**src/rtl/uart_pkg.sv**
```systemverilog
// Shared UART definitions: FSM state encoding, line levels and parity helper.
// Used by both the transmitter and the receiver.
package uart_pkg;

  typedef enum logic [2:0] {
    IDLE   = 3'd0,
    START  = 3'd1,
    DATA   = 3'd2,
    PARITY = 3'd3,
    STOP   = 3'd4
  } uart_state_e;

  localparam logic PAR_EVEN  = 1'b0;
  localparam logic PAR_ODD   = 1'b1;
  localparam logic START_BIT = 1'b0;
  localparam logic STOP_BIT  = 1'b1;

  // Parity bit from the XOR-reduction of the data word and the parity type.
  function automatic logic parity_bit(input logic xor_all, input logic par_typ);
    return (par_typ == PAR_ODD) ? ~xor_all : xor_all;
  endfunction

endpackage

```
**src/rtl/uart_bit_timer.sv**
```systemverilog
// Bit-period timer: counts 0..P-1 while enabled and flags the last cycle of each bit.
// A prescale of 0 behaves as 1 so the timer never stalls.
module uart_bit_timer #(
  parameter int PRESCALE_WIDTH = 6
) (
  input  logic                      clk,
  input  logic                      rst,
  input  logic                      en,
  input  logic [PRESCALE_WIDTH-1:0] prescale,
  output logic                      bit_done
);

  localparam logic [PRESCALE_WIDTH-1:0] ONE  = PRESCALE_WIDTH'(1);
  localparam logic [PRESCALE_WIDTH-1:0] ZERO = PRESCALE_WIDTH'(0);

  logic [PRESCALE_WIDTH-1:0] cnt_r;
  logic [PRESCALE_WIDTH-1:0] last_s;

  // Terminal count decode; bit_done is a pure decode of the counter register.
  always_comb begin
    last_s   = ZERO;
    bit_done = 1'b0;
    if (prescale == ZERO) begin
      last_s = ZERO;
    end else begin
      last_s = prescale - ONE;
    end
    if (en && (cnt_r == last_s)) begin
      bit_done = 1'b1;
    end else begin
      bit_done = 1'b0;
    end
  end

  // Cycle counter, held at zero while disabled so every bit starts aligned.
  always_ff @(posedge clk) begin
    if (rst) begin
      cnt_r <= ZERO;
    end else if (!en) begin
      cnt_r <= ZERO;
    end else if (cnt_r == last_s) begin
      cnt_r <= ZERO;
    end else begin
      cnt_r <= cnt_r + ONE;
    end
  end

endmodule

```
**src/rtl/uart_tx.sv**
```systemverilog
// UART transmitter: start bit, LSB-first data, optional parity, stop bit,
// each held for Prescale clock cycles. TX_OUT and Busy are registered.
module uart_tx
  import uart_pkg::*;
#(
  parameter int DATA_WIDTH     = 8,
  parameter int PRESCALE_WIDTH = 6
) (
  input  logic                      clk,
  input  logic                      rst,
  input  logic [DATA_WIDTH-1:0]     P_DATA,
  input  logic                      Data_Valid,
  input  logic                      Par_En,
  input  logic                      Par_Typ,
  input  logic [PRESCALE_WIDTH-1:0] Prescale,
  output logic                      TX_OUT,
  output logic                      Busy
);

  localparam int IDX_W = (DATA_WIDTH > 1) ? $clog2(DATA_WIDTH) : 1;
  localparam logic [IDX_W-1:0] IDX_LAST = IDX_W'(DATA_WIDTH - 1);
  localparam logic [IDX_W-1:0] IDX_ONE  = IDX_W'(1);

  uart_state_e               state_r;
  logic [DATA_WIDTH-1:0]     data_r;
  logic                      par_en_r;
  logic                      par_bit_r;
  logic [PRESCALE_WIDTH-1:0] prescale_r;
  logic [IDX_W-1:0]          idx_r;
  logic [IDX_W-1:0]          idx_next_s;
  logic                      timer_en_s;
  logic                      bit_done_s;

  // Timer runs for the whole frame; next data index for the shift-out.
  always_comb begin
    timer_en_s = 1'b0;
    idx_next_s = idx_r + IDX_ONE;
    if (state_r != IDLE) begin
      timer_en_s = 1'b1;
    end else begin
      timer_en_s = 1'b0;
    end
  end

  uart_bit_timer #(
    .PRESCALE_WIDTH(PRESCALE_WIDTH)
  ) u_bit_timer (
    .clk      (clk),
    .rst      (rst),
    .en       (timer_en_s),
    .prescale (prescale_r),
    .bit_done (bit_done_s)
  );

  // Frame FSM; the line level for the next bit is loaded at each bit boundary.
  always_ff @(posedge clk) begin
    if (rst) begin
      state_r    <= IDLE;
      data_r     <= '0;
      par_en_r   <= 1'b0;
      par_bit_r  <= 1'b0;
      prescale_r <= '0;
      idx_r      <= '0;
      TX_OUT     <= STOP_BIT;
      Busy       <= 1'b0;
    end else begin
      case (state_r)
        IDLE: begin
          if (Data_Valid) begin
            data_r     <= P_DATA;
            par_en_r   <= Par_En;
            par_bit_r  <= parity_bit(^P_DATA, Par_Typ);
            prescale_r <= Prescale;
            idx_r      <= '0;
            state_r    <= START;
            TX_OUT     <= START_BIT;
            Busy       <= 1'b1;
          end
        end
        START: begin
          if (bit_done_s) begin
            state_r <= DATA;
            idx_r   <= '0;
            TX_OUT  <= data_r[0];
          end
        end
        DATA: begin
          if (bit_done_s) begin
            if (idx_r == IDX_LAST) begin
              if (par_en_r) begin
                state_r <= PARITY;
                TX_OUT  <= par_bit_r;
              end else begin
                state_r <= STOP;
                TX_OUT  <= STOP_BIT;
              end
            end else begin
              idx_r  <= idx_next_s;
              TX_OUT <= data_r[idx_next_s];
            end
          end
        end
        PARITY: begin
          if (bit_done_s) begin
            state_r <= STOP;
            TX_OUT  <= STOP_BIT;
          end
        end
        STOP: begin
          if (bit_done_s) begin
            state_r <= IDLE;
            TX_OUT  <= STOP_BIT;
            Busy    <= 1'b0;
          end
        end
        default: begin
          state_r <= IDLE;
          TX_OUT  <= STOP_BIT;
          Busy    <= 1'b0;
        end
      endcase
    end
  end

endmodule
```
**config.mk**
```make
export PLATFORM = asap7
export DESIGN_NAME = uart_tx
export DESIGN_NICKNAME = d
export VERILOG_FILES = /design/src/rtl/uart_pkg.sv /design/src/rtl/uart_bit_timer.sv /design/src/rtl/uart_tx.sv
export SDC_FILE = /design/constraint.sdc
export NUM_CORES = 1
export LEC_CHECK = 0
export ABC_AREA = 1
export BUFFER_PORTS_ARGS = -buffer_cell BUFx2_ASAP7_75t_R
export CELL_PAD_IN_SITES_DETAIL_PLACEMENT = 0
export CELL_PAD_IN_SITES_GLOBAL_PLACEMENT = 1
export CORE_MARGIN = 1.2
export CORE_UTILIZATION = 43
export CORNER = TC
export DETAILED_ROUTE_END_ITERATION = 7
export GPL_TIMING_DRIVEN = 0
export HOLD_SLACK_MARGIN = 3.0
export PLACE_DENSITY = 0.81
export SYNTH_ARGS = -nofsm -noshare
export SYNTH_HDL_FRONTEND = slang
export SYNTH_HIERARCHICAL = 1
export SYNTH_MINIMUM_KEEP_SIZE = 0
export SYNTH_SLANG_ARGS = --single-unit
```
**constraint.sdc**
```tcl
# times in ps, capacitances in fF
create_clock -name clk -period 384 [get_ports clk]
set_clock_uncertainty 5 [all_clocks]
set_input_delay 76.8 -clock clk [delete_from_list [all_inputs] [get_ports clk]]
set_output_delay 76.8 -clock clk [all_outputs]
set_load 1 [all_outputs]
```
==> flow_results.org, run 1 <==
** Timing
- Max-slew violation total from the final report :: 0
- Maximum clock frequency :: approximately 2.7 GHz
- Worst max-slew margin expressed relative to the limit :: 0.783
- Setup violations remaining at the end of the flow were counted as 0.
- Post-route setup TNS :: 0 ps
- Hold is met by 49.8 ps.
- Tightest Pin Transition :: between 60 and 70 ps
- Setup repair after global routing could not meet its margin everywhere.
- Tmin final :: around 370 ps
- Post-route worst setup slack :: 12.6 ps
- Final period utilization :: 0.967
- Final count of hold timing violations :: 0

** Hold path
- The path with the worst hold slack has its endpoint at par_bit_r.
- The startpoint identified for the worst hold timing path is Par_Typ.
- Worst hold path depth :: 4
- Class of the worst hold path :: in -> reg

** Run
- Number of maximum-capacitance constraint violations :: 0

** Detailed routing
- After detailed routing, the average wire length per cell comes to approximately 1.4 microns.
- DRC violation total after the first TritonRoute iteration :: 26
- The final layout contains routed wiring with a total length of between 400 and 500 microns.
- For this run, design rule violations remaining after detail routing come to 0.
- Once detail routing completed, the nets flagged for antenna violations numbered 0.
- After detailed routing, the number of vias per cell comes to 5.63.
- The pre-antenna-repair detailed-routing pass consisted of 2 iterations.
- Via total after detailed routing :: between 1500 and 2000

** Floorplan
- The region available for standard cell placement spans a little under 70 sq um.
- Pin placement for this block handled 21 I/O pins.
- Chip Width :: 10.8 microns
- Starting utilization of the core area :: 0.450
- The die covers approximately 120 sq um.
- Core Rows :: 30
- The die is roughly 11 microns tall.

** Power
- For this design the static power due to leakage is ~30 nW.
- Power per cell area :: 18000 nW/um^2
- IR Drop Worst-Case VDD :: approximately 3.1 mV
- After layout, the design draws a total of around 0.65 mW.

** Synth
- Post-synthesis compound-gate area fraction :: 0.235
- Synth Warn # :: 33
- The cell area that synthesis handed to floorplanning was between 30 and 40 sq um.
- Combinational family with the most area after synthesis :: simple AND/OR/NAND/NOR gates
- Yosys attributes the largest share of cell area to DFFHQNx1_ASAP7_75t_R (29%), OA21x2_ASAP7_75t_R (7.7%), XOR2x2_ASAP7_75t_R (6.8%), OAI21x1_ASAP7_75t_R (6.1%), NAND2x1_ASAP7_75t_R (6.0%).
- The number of nets in the synthesized netlist is approximately 260.
- Post-synth top cells :: INVx1_ASAP7_75t_R (34), DFFHQNx1_ASAP7_75t_R (30), OA21x2_ASAP7_75t_R (23)
- Ys flop type :: DFFHQNx1_ASAP7_75t_R
- Counting flops with an async set or reset pin after synthesis yields a share of 0.
- Of the total synthesized cell area, the portion taken by full adders, half adders and majority gates is 0.
- Cell taking the most area after synthesis :: DFFHQNx1_ASAP7_75t_R
- XOR/XNOR share of the synthesized area :: 0.105
- Among all cell types in the netlist, the one instantiated most often is INVx1_ASAP7_75t_R.
- For this run, the register share of the synthesized area comes to 0.287.
- Counting flops and latches in the post-synthesis netlist gives 30.
- Of the total synthesized cell area, the portion taken by AND, OR, NAND and NOR gates is 0.287.
- Number of unique standard cell types used by synthesis :: 27
- Share of Yosys cell area claimed by the top area cell type :: 0.287
- Averaged over all synthesized cells, the footprint is 0.126 sq um.
- Number of instances in the synthesized netlist :: between 200 and 250

** Critical path
- Along the worst path, the maximum fanout reaches 4.
- Startpoint of the most critical register-to-register path :: prescale_r[1]
- The worst setup path is of the reg -> reg kind.
- Tracing the worst setup path back leads to its startpoint at prescale_r[1].
- Slowest stage cell, crit path :: DFFHQNx1_ASAP7_75t_R
- The number of buffers and inverters on the critical path is 4.
- Broken down by cell family, the worst path's largest delay share belongs to simple AND/OR/NAND/NOR gates.
- The worst setup path is launched from a register.
- Critical path cell sequence :: INVx2 > NOR2x2 > BUFx6f > AOI21x1 > INVx1 > NAND3x1 > NAND2x1 > NAND3x2 > NOR3x1 > AOI21x1 > INVx1 > NOR2x1 > NOR2x2 > NAND2x2 > NOR2x2 > NOR2x1 > NOR2x2
- STA classifies the critical path endpoint as a register.
- For this run, the slowest stage of the critical path takes ~57 ps.
- CP required :: between 400 and 500 ps
- The endpoint identified for the worst register-to-register timing path is state_r[1].
- Data on the critical path arrives at its endpoint at between 400 and 500 ps.
- Top cell by count, worst path :: NOR2x2_ASAP7_75t_R
- Measured in cells, the most critical reg-to-reg path has a length of 17.
- Flop2flop setup slack :: 13 ps

** Global routing
- Number of global-route vias before repair :: around 1800
- The first global-routing pass estimated ~780 microns of wire.
- Overall global routing resource usage :: 0.0541
- Entering global routing, the biggest net connects 11 pins.
- For this run the aggregate overflow at the end of global routing stands at 0.

** Clock tree
- TritonCTS clock tree :: built
- CTS max path bufs :: 2
- Number of buffers created by CTS :: 5
- The H-tree was split into 2 levels.
- For this design, the sink count on the clock tree is 30.
- Root Buffer Master :: BUFx2_ASAP7_75t_R
- Hold bufs inserted after CTS :: 0
- Clock latency on the worst-skew pair :: between 50 and 60 ps
- Clock-pin slew was measured on the worst setup and hold paths at 30 ps.

** Final layout
- Post-layout util :: 0.528
- Storage cell area :: between 8 and 9 sq um
- Diode count :: 0
- Final instance area :: 35.8 sq um
- Number of filler cells placed in the layout :: 381
- Of the cells placed in the final design, the portion with a size suffix greater than 1 is 0.468.
- In the final layout, the multi-input gates occupy 19.3 sq um.
- Excluding fillers, the count of instances in the completed layout stands at 340.
- Final-stage net count :: about 300
- Compared with the post-synthesis result, the final layout area differs by 17.4%.

** Placement
- Cell Area, Placed :: approximately 34 sq um
- The HPWL after detailed placement is between 300 and 400 microns.
- Weighted congestion reported at the end of routability-driven placement :: 0.543
- In this run the tool buffered the top-level ports with 20 buffer cells.
- Worst Setup Slack post-DPL :: -12.1 ps
- Placed cells :: around 320

** Outcome
- Result of the run :: finished, final reports clean
-- sequential cells by signal (all words and copies together), names as in the netlist --
name,cells
par_bit_r,1
Busy,1
state_r,3
idx_r,3
u_bit_timer/cnt_r,6
TX_OUT,1
prescale_r,6
data_r,8
par_en_r,1
-- worst reg2reg max path, stage by stage (launching register included) --
cell,delay (ps)
DFFHQNx1_ASAP7_75t_R,57
INVx2_ASAP7_75t_R,17
NOR2x2_ASAP7_75t_R,19
BUFx6f_ASAP7_75t_R,23
AOI21x1_ASAP7_75t_R,15
INVx1_ASAP7_75t_R,14
NAND3x1_ASAP7_75t_R,16
NAND2x1_ASAP7_75t_R,18
NAND3x2_ASAP7_75t_R,22
NOR3x1_ASAP7_75t_R,22
AOI21x1_ASAP7_75t_R,16
INVx1_ASAP7_75t_R,12
NOR2x1_ASAP7_75t_R,16
NOR2x2_ASAP7_75t_R,21
NAND2x2_ASAP7_75t_R,25
NOR2x2_ASAP7_75t_R,20
NOR2x1_ASAP7_75t_R,19
NOR2x2_ASAP7_75t_R,11
-- how the worst max path moves through the flow --
stage / to / slack (ps) / depth (start not counted)
4_1_cts: state_r[1] / 3 / 16
3_3_place_gp: state_r[2] / -10 / 16
2_1_floorplan: state_r[2] / 10 / 16
5_1_grt: TX_OUT / -7 / 17
6_report: state_r[1] / 13 / 17
3_5_place_dp: state_r[2] / -12 / 16
-- where the power goes --
part	internal (mW)	switching, mW	leakage (nW)
Sequential	0.140	0.0210	6.73
Combinational	0.185	0.236	22.1
Clock	0.0313	0.0323	0.853
Total	0.356	0.289	29.7
-- metal layers --
layer  share of wire  wire, microns  GRT usage
M2              0.44            205      0.123
M3              0.47            218     0.0995
M4             0.047             22     0.0188
M5             0.037             17     0.0232
M6                 0              0          0
M7                 0              0          0
-- logic make-up after synthesis --
logic type / after synthesis
XOR/XNOR: 20
flip-flops: 30
AO/OA/AOI/OAI: 65
buffers and inverters: 47
AND/OR/NAND/NOR: 80
-- cell type report --
cell class,instances,share of cell area
Buffer,7,0.0216
Clock buffer,8,0.0212
Inverter,40,0.0542
Multi-Input combinational cell,165,0.540
Sequential cell,30,0.244
Tap cell,60,0.0489
Timing Repair Buffer,30,0.0701
-- repair_timing --
| action | CTS | global route |
|---|---|---|
| resized for setup | 2 | 8 |
| setup endpoints to repair | 7 | 7 |
| pin swaps | 2 | 9 |
| setup buffers | 4 | 6 |
-- layout by cell type, fill, tap and decap left out, drive strengths merged --
master  netlist  routed
AND2          6       6
AND3          6       6
AO21          4       4
AOI21        14      14
AOI22         1       1
BUF           7      45
DFFHQN       30      30
INV          40      40
NAND2        27      27
NAND3         7       7
NOR2         29      29
NOR3          3       3
OA21         23      23
OA211         7       7
OAI21        16      16
OR3           2       2
XNOR2         7       7
XOR2         13      13
Power figures use the tool's default switching activity.
==> run 2, diff against run 1 <==
Settings changed: CORE_UTILIZATION 43 to 44, CTS_BUF_LIST from default to BUFx8_ASAP7_75t_R, CTS_CLUSTER_DIAMETER from default to 25, PLACE_DENSITY 0.81 to 0.83.
==> flow_results.org, run 2 (synthesis results as in run 1) <==
** Floorplan
- The area of the core region is 66.9 sq um (-1.3%).
- The floorplan die width was 10.7 microns (-0.90%).
- The chip height is 10.7 microns (-0.90%).
- Num ports :: 21 (unchanged)
- The die area was 115 sq um (-1.8%).
- The number of core rows is 30 (unchanged).
- The starting utilization of the core area is 0.456 (+0.00588).

** Run
- Number of maximum-capacitance constraint violations :: 0 (unchanged)

** Critical path
- Critical setup path kind :: reg -> reg
- Crit path launch type :: register
- STA classifies the critical path endpoint as a register.
- The startpoint identified for the worst register-to-register timing path is prescale_r[0].
- Slowest stage cell, crit path :: DFFHQNx1_ASAP7_75t_R
- The critical path goes through INVx2 > BUFx3 > XNOR2x2 > OAI21x1 > XOR2x2 > NOR2x1 > NAND2x1 > NOR3x1 > AOI21x1 > INVx1 > NOR2x1 > NOR2x2 > NAND2x2 > BUFx3 > AOI21x1 > OAI21x1.
- The required time at the worst-slack endpoint came to 414 ps (-11 ps).
- The data arrival time of the critical path was 398 ps (-15 ps).
- The worst-path maximum fanout was 4 (unchanged).
- Tracing the worst setup path back leads to its startpoint at prescale_r[0].
- The stage delay of the slowest cell on the critical path was 53 ps (-4 ps).

** Power
- The register share of total power came to 0.244 (-0.005).
- The net switching power came to 0.290 mW (+0.47%).
- The peak supply drop came to 3.37 mV (+6.9%).
- The combinational share of power was 0.618 (-0.034).
- The leakage power was 30.1 nW (+1.3%).
- The final total power came to 0.665 mW (+3.1%).
- Internal power contribution :: 0.375 mW (+5.2%)
- Sw frac :: 0.437 (-0.0112)
- Clock network fraction of design power :: 0.137 (+0.038)
- Power per cell area :: 18500 nW/um^2 (+2.5%)

** Timing
- The remaining max-slew budget at the tightest pin came to 0.792 (+0.00829).
- The count of endpoints failing setup in the final report was 0 (unchanged).
- Final period utilization :: 0.958 (-0.00889)
- Tightest Pin Transition :: 66.7 ps (-2.65 ps)
- The smallest hold slack came to 55.4 ps (+5.61 ps).
- Final count of hold timing violations :: 0 (unchanged)
- The highest clock rate is 2.72 GHz (+0.93%).
- The post-layout minimum cycle time is 368 ps (-3.42 ps).
- The final-layout setup total negative slack is 0 ps (unchanged).
- Setup repair after global routing could not meet its margin everywhere.
- Max-slew violation total from the final report :: 0 (unchanged)

** Detailed routing
- Via total after detailed routing :: 1950 (+1.9%)
- The routed length on M2 is 196 microns (-4.4%).
- Detailed Route WL :: 471 microns (+1.5%)
- The number of DRC markers in iteration 0 was 23 (-12%).
- Number of detailed-route iterations in the first pass :: 2 (unchanged)
- Wire length per cell after detailed routing :: 1.39 microns (+1.5%)
- DRC violation count after routing :: 0 (unchanged)
- Detailed-route vias per instance :: 5.74 (+1.9%)
- The total length of routed M3 wires came to 237 microns (+8.7%).
- Remaining antenna violation count :: 0 (unchanged)
- Routed wire length on M4 :: 25 microns (+14%)

** Final layout
- The share of final-layout standard cells stronger than drive strength 1 came to 0.464 (-0.00357).
- Commonest non-fill, non-tap cell in the layout :: DFFHQNx1_ASAP7_75t_R
- Area delta synth->final :: 18.0%
- The number of nets in the final layout was 298 (unchanged).
- Max reg flops :: 8 (unchanged)
- Counting flops per register, the top entry is data_r.
- The final cell area excluding filler cells was 36.0 sq um (+0.53%).
- Diode count :: 0 (unchanged)
- In the final layout, the registers with the most flip-flops are data_r (8), prescale_r (6), u_bit_timer/cnt_r (6).
- Most frequent cells in the layout :: DFFHQNx1_ASAP7_75t_R (30), INVx1_ASAP7_75t_R (28), OA21x2_ASAP7_75t_R (23)

** Placement
- The final RePlAce weighted congestion is 0.539 (-0.65%).
- Number of input and output port buffers inserted :: 20 (unchanged)
- Cell Area, Placed :: 33.7 sq um (unchanged)
- The placed wire-length estimate is 376 microns (+0.27%).

** Hold path
- Min-Delay Startpoint :: idx_r[2]
- The tightest min-delay check is of the reg -> reg type.

** Clock tree
- The tree is rooted in a BUFx8_ASAP7_75t_R.
- Clock transition at the registers of the reported paths :: 15 ps (-15 ps)
- The number of buffers added by the clock tree synthesis step was 5 (unchanged).
- The clock net sink count is 30 (unchanged).
- The clock latency on the worst-skew pair is 47 ps (-4 ps).
- Number of H-tree levels :: 2 (unchanged)
- TritonCTS built the clock tree.
- The maximum buffer depth of the clock tree came to 2 (unchanged).
- The number of buffers inserted by hold repair at cts came to 0 (unchanged).

** Global routing
- Overall global routing resource usage :: 0.0557 (+0.00164)
- Largest net degree at the start of global routing :: 11 (unchanged)
- The wire length of the first global-routing pass came to 819 microns (+4.7%).
- Total gr overflow :: 0 (unchanged)
- The number of global-route vias before repair came to 1882 (+5.1%).

** Outcome
- Result of the run :: finished, final reports clean
-- run 2: cell count changes in the layout (fill, tap and decap cells not counted) --
| cell | previous run | this run |
|---|---|---|
| BUFx10_ASAP7_75t_R | 1 | 0 |
| BUFx6f_ASAP7_75t_R | 6 | 4 |
| BUFx8_ASAP7_75t_R | 0 | 6 |
| BUFx3_ASAP7_75t_R | 10 | 12 |
| INVx2_ASAP7_75t_R | 11 | 12 |
| NAND3x2_ASAP7_75t_R | 2 | 1 |
| INVx4_ASAP7_75t_R | 0 | 1 |
| BUFx2_ASAP7_75t_R | 27 | 21 |
| NAND3x1_ASAP7_75t_R | 5 | 6 |
| BUFx4f_ASAP7_75t_R | 1 | 0 |
-- run 2: area by class of cell --
type / instances / area (sq um)
Tap cell: 60 / 1.75
Clock inverter: 2 / 0.146
Clock buffer: 6 / 1.05
Fill cell: 376 / 31.0
Multi-Input combinational cell: 165 / 19.2
Sequential cell: 30 / 8.75
Buffer: 7 / 0.773
Inverter: 40 / 1.94
Timing Repair Buffer: 30 / 2.39
-- run 2: path summary, 6_finish.rpt --
kind              end  slack (ps)  depth (start not counted)
min          idx_r[2]          55                          1
max            TX_OUT          16                         16
max reg2reg    TX_OUT          16                         16
min reg2reg  idx_r[2]          55                          1
-- run 2: repair_timing --
item / 4_1_cts / 5_1_grt
setup buffers: 4 / 6
setup endpoints to repair: 6 / 6
resized for setup: 2 / 5
pin swaps: 2 / 7
-- run 2: stage by stage --
stage,std cells,utilization,setup WS (ps)
finish,340,0.537,16.1
global route,340,0.537,-1.80
CTS,334,0.529,2.98
detailed placement,322,0.503,-10.7
global placement,322,0.503,-7.27
floorplan,242,-,9.71
-- run 2: power by group through the flow --
stage	Sequential, mW	Combinational [mW]	Clock (mW)
finish	0.162	0.411	0.0914
global route	0.164	0.434	0.0952
CTS	0.162	0.397	0.0926
detailed placement	0.164	0.385	0
global placement	0.164	0.383	0
floorplan	0.162	0.353	0
-- run 2: worst max-delay path, delay by kind of cell (launching register included) --
family | cells | cell delay [ps]
AOI/OAI and AO/OA | 4 | 47
xor gates and xnor gates | 2 | 63
buffers and inverters | 4 | 71
DFF | 1 | 53
and+or+nand+nor | 6 | 114
-- run 2: routing by layer --
layer | track usage | up-vias | share of wire
M2 | 0.123 | 1047 | 0.42
M1 | - | 842 | -
M4 | 0.0176 | 11 | 0.053
M3 | 0.112 | 50 | 0.50
M5 | 0.0190 | 0 | 0.023
M6 | 0 | 0 | 0
M7 | 0 | - | 0
==> run 3, diff against run 2 <==
Settings changed: CORE_UTILIZATION 44 to 43, MAX_ROUTING_LAYER from default to M5, PLACE_DENSITY 0.83 to 0.82, SYNTH_HIERARCHICAL 1 to default, SYNTH_MINIMUM_KEEP_SIZE 0 to default.
==> flow_results.org, run 3 <==
** Placement
- The port buffer count was 19 (-5.0%).
- The placed wire-length estimate came to 362 microns (-3.7%).
- Weighted congestion reported at the end of routability-driven placement :: 0.567 (+5.3%)
- Placed cells :: 298 (-7.5%)

** Critical path
- Critical setup path kind :: reg -> reg
- Crit path launch type :: register
- Worst EP arrival :: 373 ps (-26 ps)
- The required time at the worst-slack endpoint is 415 ps (about the same).
- The worst-path maximum fanout was 6 (+2).
- The depth of the most critical reg-to-reg path is 10 (-6).
- The worst setup path is captured at a register.

** Timing
- The number of max-slew violations in the final report was 0 (unchanged).
- The highest clock rate is 2.92 GHz (+7.6%).
- Final setup viols :: 0 (unchanged)
- The transition time at the pin with the least slew margin was 80.2 ps (+13.5 ps).
- The final-layout setup total negative slack was 0 ps (unchanged).
- Final period utilization :: 0.891 (-0.0675)
- The number of hold violations in the final report was 0 (unchanged).
- The post-layout minimum cycle time came to 342 ps (-25.9 ps).
- Unrepaired setup endpoints after global routing :: false
- Worst max-slew margin expressed relative to the limit :: 0.749 (-0.0422)

** Power
- Final Power :: 0.558 mW (-16%)
- IR Drop Worst-Case VDD :: 3.20 mV (-5.1%)
- The leakage power was 26.4 nW (-12%).
- Power per cell area :: 17400 nW/um^2 (-6.2%)

** Floorplan
- Starting utilization of the core area :: 0.445 (-0.0103)
- The floorplan die width came to 10.4 microns (-2.6%).
- The chip height is 10.4 microns (-2.6%).
- Overall die area :: 109 sq um (-5.0%)
- The number of core rows came to 29 (-3.3%).
- Num ports :: 21 (unchanged)
- The area of the core region was 62.6 sq um (-6.5%).

** Global routing
- The remaining global-route overflow is 0 (unchanged).
- Largest net degree at the start of global routing :: 11 (unchanged)
- Overall global routing resource usage :: 0.0717 (+0.0160)
- Wire length of the first global-routing pass :: 776 microns (-5.3%)
- The number of global-route vias before repair is 1810 (-3.8%).

** Synth
- The sequential cell area fraction in the yosys report came to 0.314 (+0.0270).
- The count of state elements after synthesis came to 30 (unchanged).
- Cell types occupying the most area after synthesis :: DFFHQNx1_ASAP7_75t_R (31%), OA21x2_ASAP7_75t_R (9.5%), XOR2x2_ASAP7_75t_R (9.2%), INVx1_ASAP7_75t_R (5.5%), OAI21x1_ASAP7_75t_R (5.4%)
- The share of flip-flops with an asynchronous set or reset is 0 (unchanged).
- The area share of the largest cell type after synthesis is 0.314 (+0.0270).
- The average cell area after synthesis was 0.126 sq um (about the same).
- DFFHQNx1_ASAP7_75t_R takes more of the synthesized area than any other cell.
- Post-synthesis net count :: 240 (-8.0%)
- The number of warnings printed during yosys synthesis is 1 (-97%).
- Post-synth top cells :: INVx1_ASAP7_75t_R (35), DFFHQNx1_ASAP7_75t_R (30), OA21x2_ASAP7_75t_R (26)
- The gate count after technology mapping is 221 (-8.7%).
- The distinct cell type count of the synthesized netlist came to 27 (unchanged).
- Most instantiated library cell after synthesis :: INVx1_ASAP7_75t_R
- Total standard cell area after synthesis :: 27.9 sq um (-8.6%)
- Among all flip-flop cells after synthesis, the most frequent one is DFFHQNx1_ASAP7_75t_R.

** Detailed routing
- The number of vias in the routed layout came to 1792 (-8.1%).
- The detailed-route DRC error count came to 0 (unchanged).
- The total M4 wirelength after detailed routing is 22 microns (-12%).
- The number of DRC markers in iteration 0 came to 27 (+17%).
- The mean routed wirelength per cell came to 1.47 microns (+6.2%).
- The post-detailed-routing wire length is 450 microns (-4.5%).
- The per-cell via count in the routed design is 5.86 (+2.1%).
- The routed length on M2 came to 190 microns (-3.1%).
- The detailed router used layers up to and including M5.
- M3 wirelength from detailed routing :: 224 microns (-5.5%)
- The total iterations of the first detailed-routing run was 3 (+1).
- The post-route antenna net violation count was 0 (unchanged).

** Final layout
- Register ranked first by flip-flop count :: data_r
- The count of inserted antenna diode cells is 0 (unchanged).
- The number of nets in the final layout was 266 (-11%).
- The number of flip-flops in the largest register is 8 (unchanged).
- Largest regs :: data_r (8), prescale_r (6), u_bit_timer.cnt_r (6)
- Area delta synth->final :: 15.3%
- The share of final-layout standard cells stronger than drive strength 1 was 0.407 (-0.0570).
- Most frequent cells in the layout :: INVx1_ASAP7_75t_R (35), DFFHQNx1_ASAP7_75t_R (30), OA21x2_ASAP7_75t_R (26)
- Commonest non-fill, non-tap cell in the layout :: INVx1_ASAP7_75t_R
- Non-filler instance count after layout :: 306 (-10%)

** Clock tree
- TritonCTS clock tree :: built
- Clock tree synthesis selected as its root buffer the cell BUFx8_ASAP7_75t_R.
- The maximum buffer depth of the clock tree came to 2 (unchanged).
- The clock latency on the worst-skew pair is 47 ps (about the same).
- The number of buffers inserted by hold repair at cts was 0 (unchanged).
- The number of buffers added by the clock tree synthesis step was 5 (unchanged).
- Num Clock Sinks :: 30 (unchanged)
- The H-tree depth is 2 (unchanged).
- CTS resizes :: 0 (-2)
- Number of setup buffers added after CTS :: 0 (-4)
- Clock transition at the registers of the reported paths :: 14 ps (about the same)

** Hold path
- The worst hold path belongs to the class reg -> reg.
- The number of cells on the worst hold path came to 1 (unchanged).

** Run
- The number of max-cap violations was 0 (unchanged).

** Outcome
- The flow ran to the end, and the final reports show no timing, DRC or antenna violations.
-- run 3: cell count changes in the layout (fill, tap and decap cells not counted), sizes merged, moves of 6 or more --
cell   delta
NOR2     -15
BUF      -14
NAND2    -11
AND3      +6
AO21      +6
XNOR2     -6
-- run 3: final cells by class --
class | instances | area (sq um)
Fill cell | 347 | 30.4
Multi-Input combinational cell | 151 | 17.2
Sequential cell | 30 | 8.75
Tap cell | 58 | 1.69
Inverter | 36 | 1.59
Timing Repair Buffer | 19 | 1.39
Clock buffer | 6 | 1.05
Buffer | 4 | 0.292
Clock inverter | 2 | 0.146
-- run 3: critical path, stage by stage, from the launching register on --
cell and delay (ps):
DFFHQNx1_ASAP7_75t_R 70, NAND2x2_ASAP7_75t_R 36, NOR2x2_ASAP7_75t_R 26, AOI21x1_ASAP7_75t_R 17, XOR2x2_ASAP7_75t_R 33, NAND3x2_ASAP7_75t_R 25
NOR2x2_ASAP7_75t_R 20, OAI21x1_ASAP7_75t_R 31, NOR2x2_ASAP7_75t_R 29, AND3x2_ASAP7_75t_R 27, NOR2x2_ASAP7_75t_R 9
-- run 3: kinds of logic (layout without fill, tap and decap cells) --
kind of cell | count (synthesis) | count (layout) | synth area share
compound gates | 68 | 68 | 0.263
simple gates | 66 | 66 | 0.257
buf+inv | 40 | 67 | 0.0675
flops | 30 | 30 | 0.314
xor+xnor | 17 | 17 | 0.0979
-- run 3: worst paths after layout --
check,from,end,slack (ps)
worst max register to register,prescale_r[1],state_r[1],42
worst min register to register,TX_OUT,TX_OUT,47
worst min-delay path,TX_OUT,TX_OUT,47
worst max-delay path,prescale_r[1],state_r[1],42
-- run 3: per-stage QoR --
stage	util	setup slack, ps	hold slack, ps	cell area [sq um]
2_1_floorplan	-	59.2	45.3	27.9
3_3_place_gp	0.494	38.9	46.6	30.9
3_5_place_dp	0.494	38.9	47.3	30.9
4_1_cts	0.514	41.6	47.5	32.1
5_1_grt	0.514	27.9	45.9	32.1
6_report	0.514	42.0	46.8	32.1
-- run 3: where the power goes --
group / internal, mW / switching (mW) / total, mW / leakage [nW]
registers: 0.137 / 0.0230 / 0.160 / 6.73
logic: 0.139 / 0.167 / 0.306 / 18.1
clock network: 0.0548 / 0.0363 / 0.0911 / 1.59
total: 0.331 / 0.227 / 0.558 / 26.4
-- run 3: per-layer routing --
metal / GRT usage / vias to the layer above
M5: 0.0186 / 0
M4: 0.0212 / 15
M2: 0.117 / 950
M1: - / 774
M3: 0.111 / 53
M7: - / -
M6: - / 0
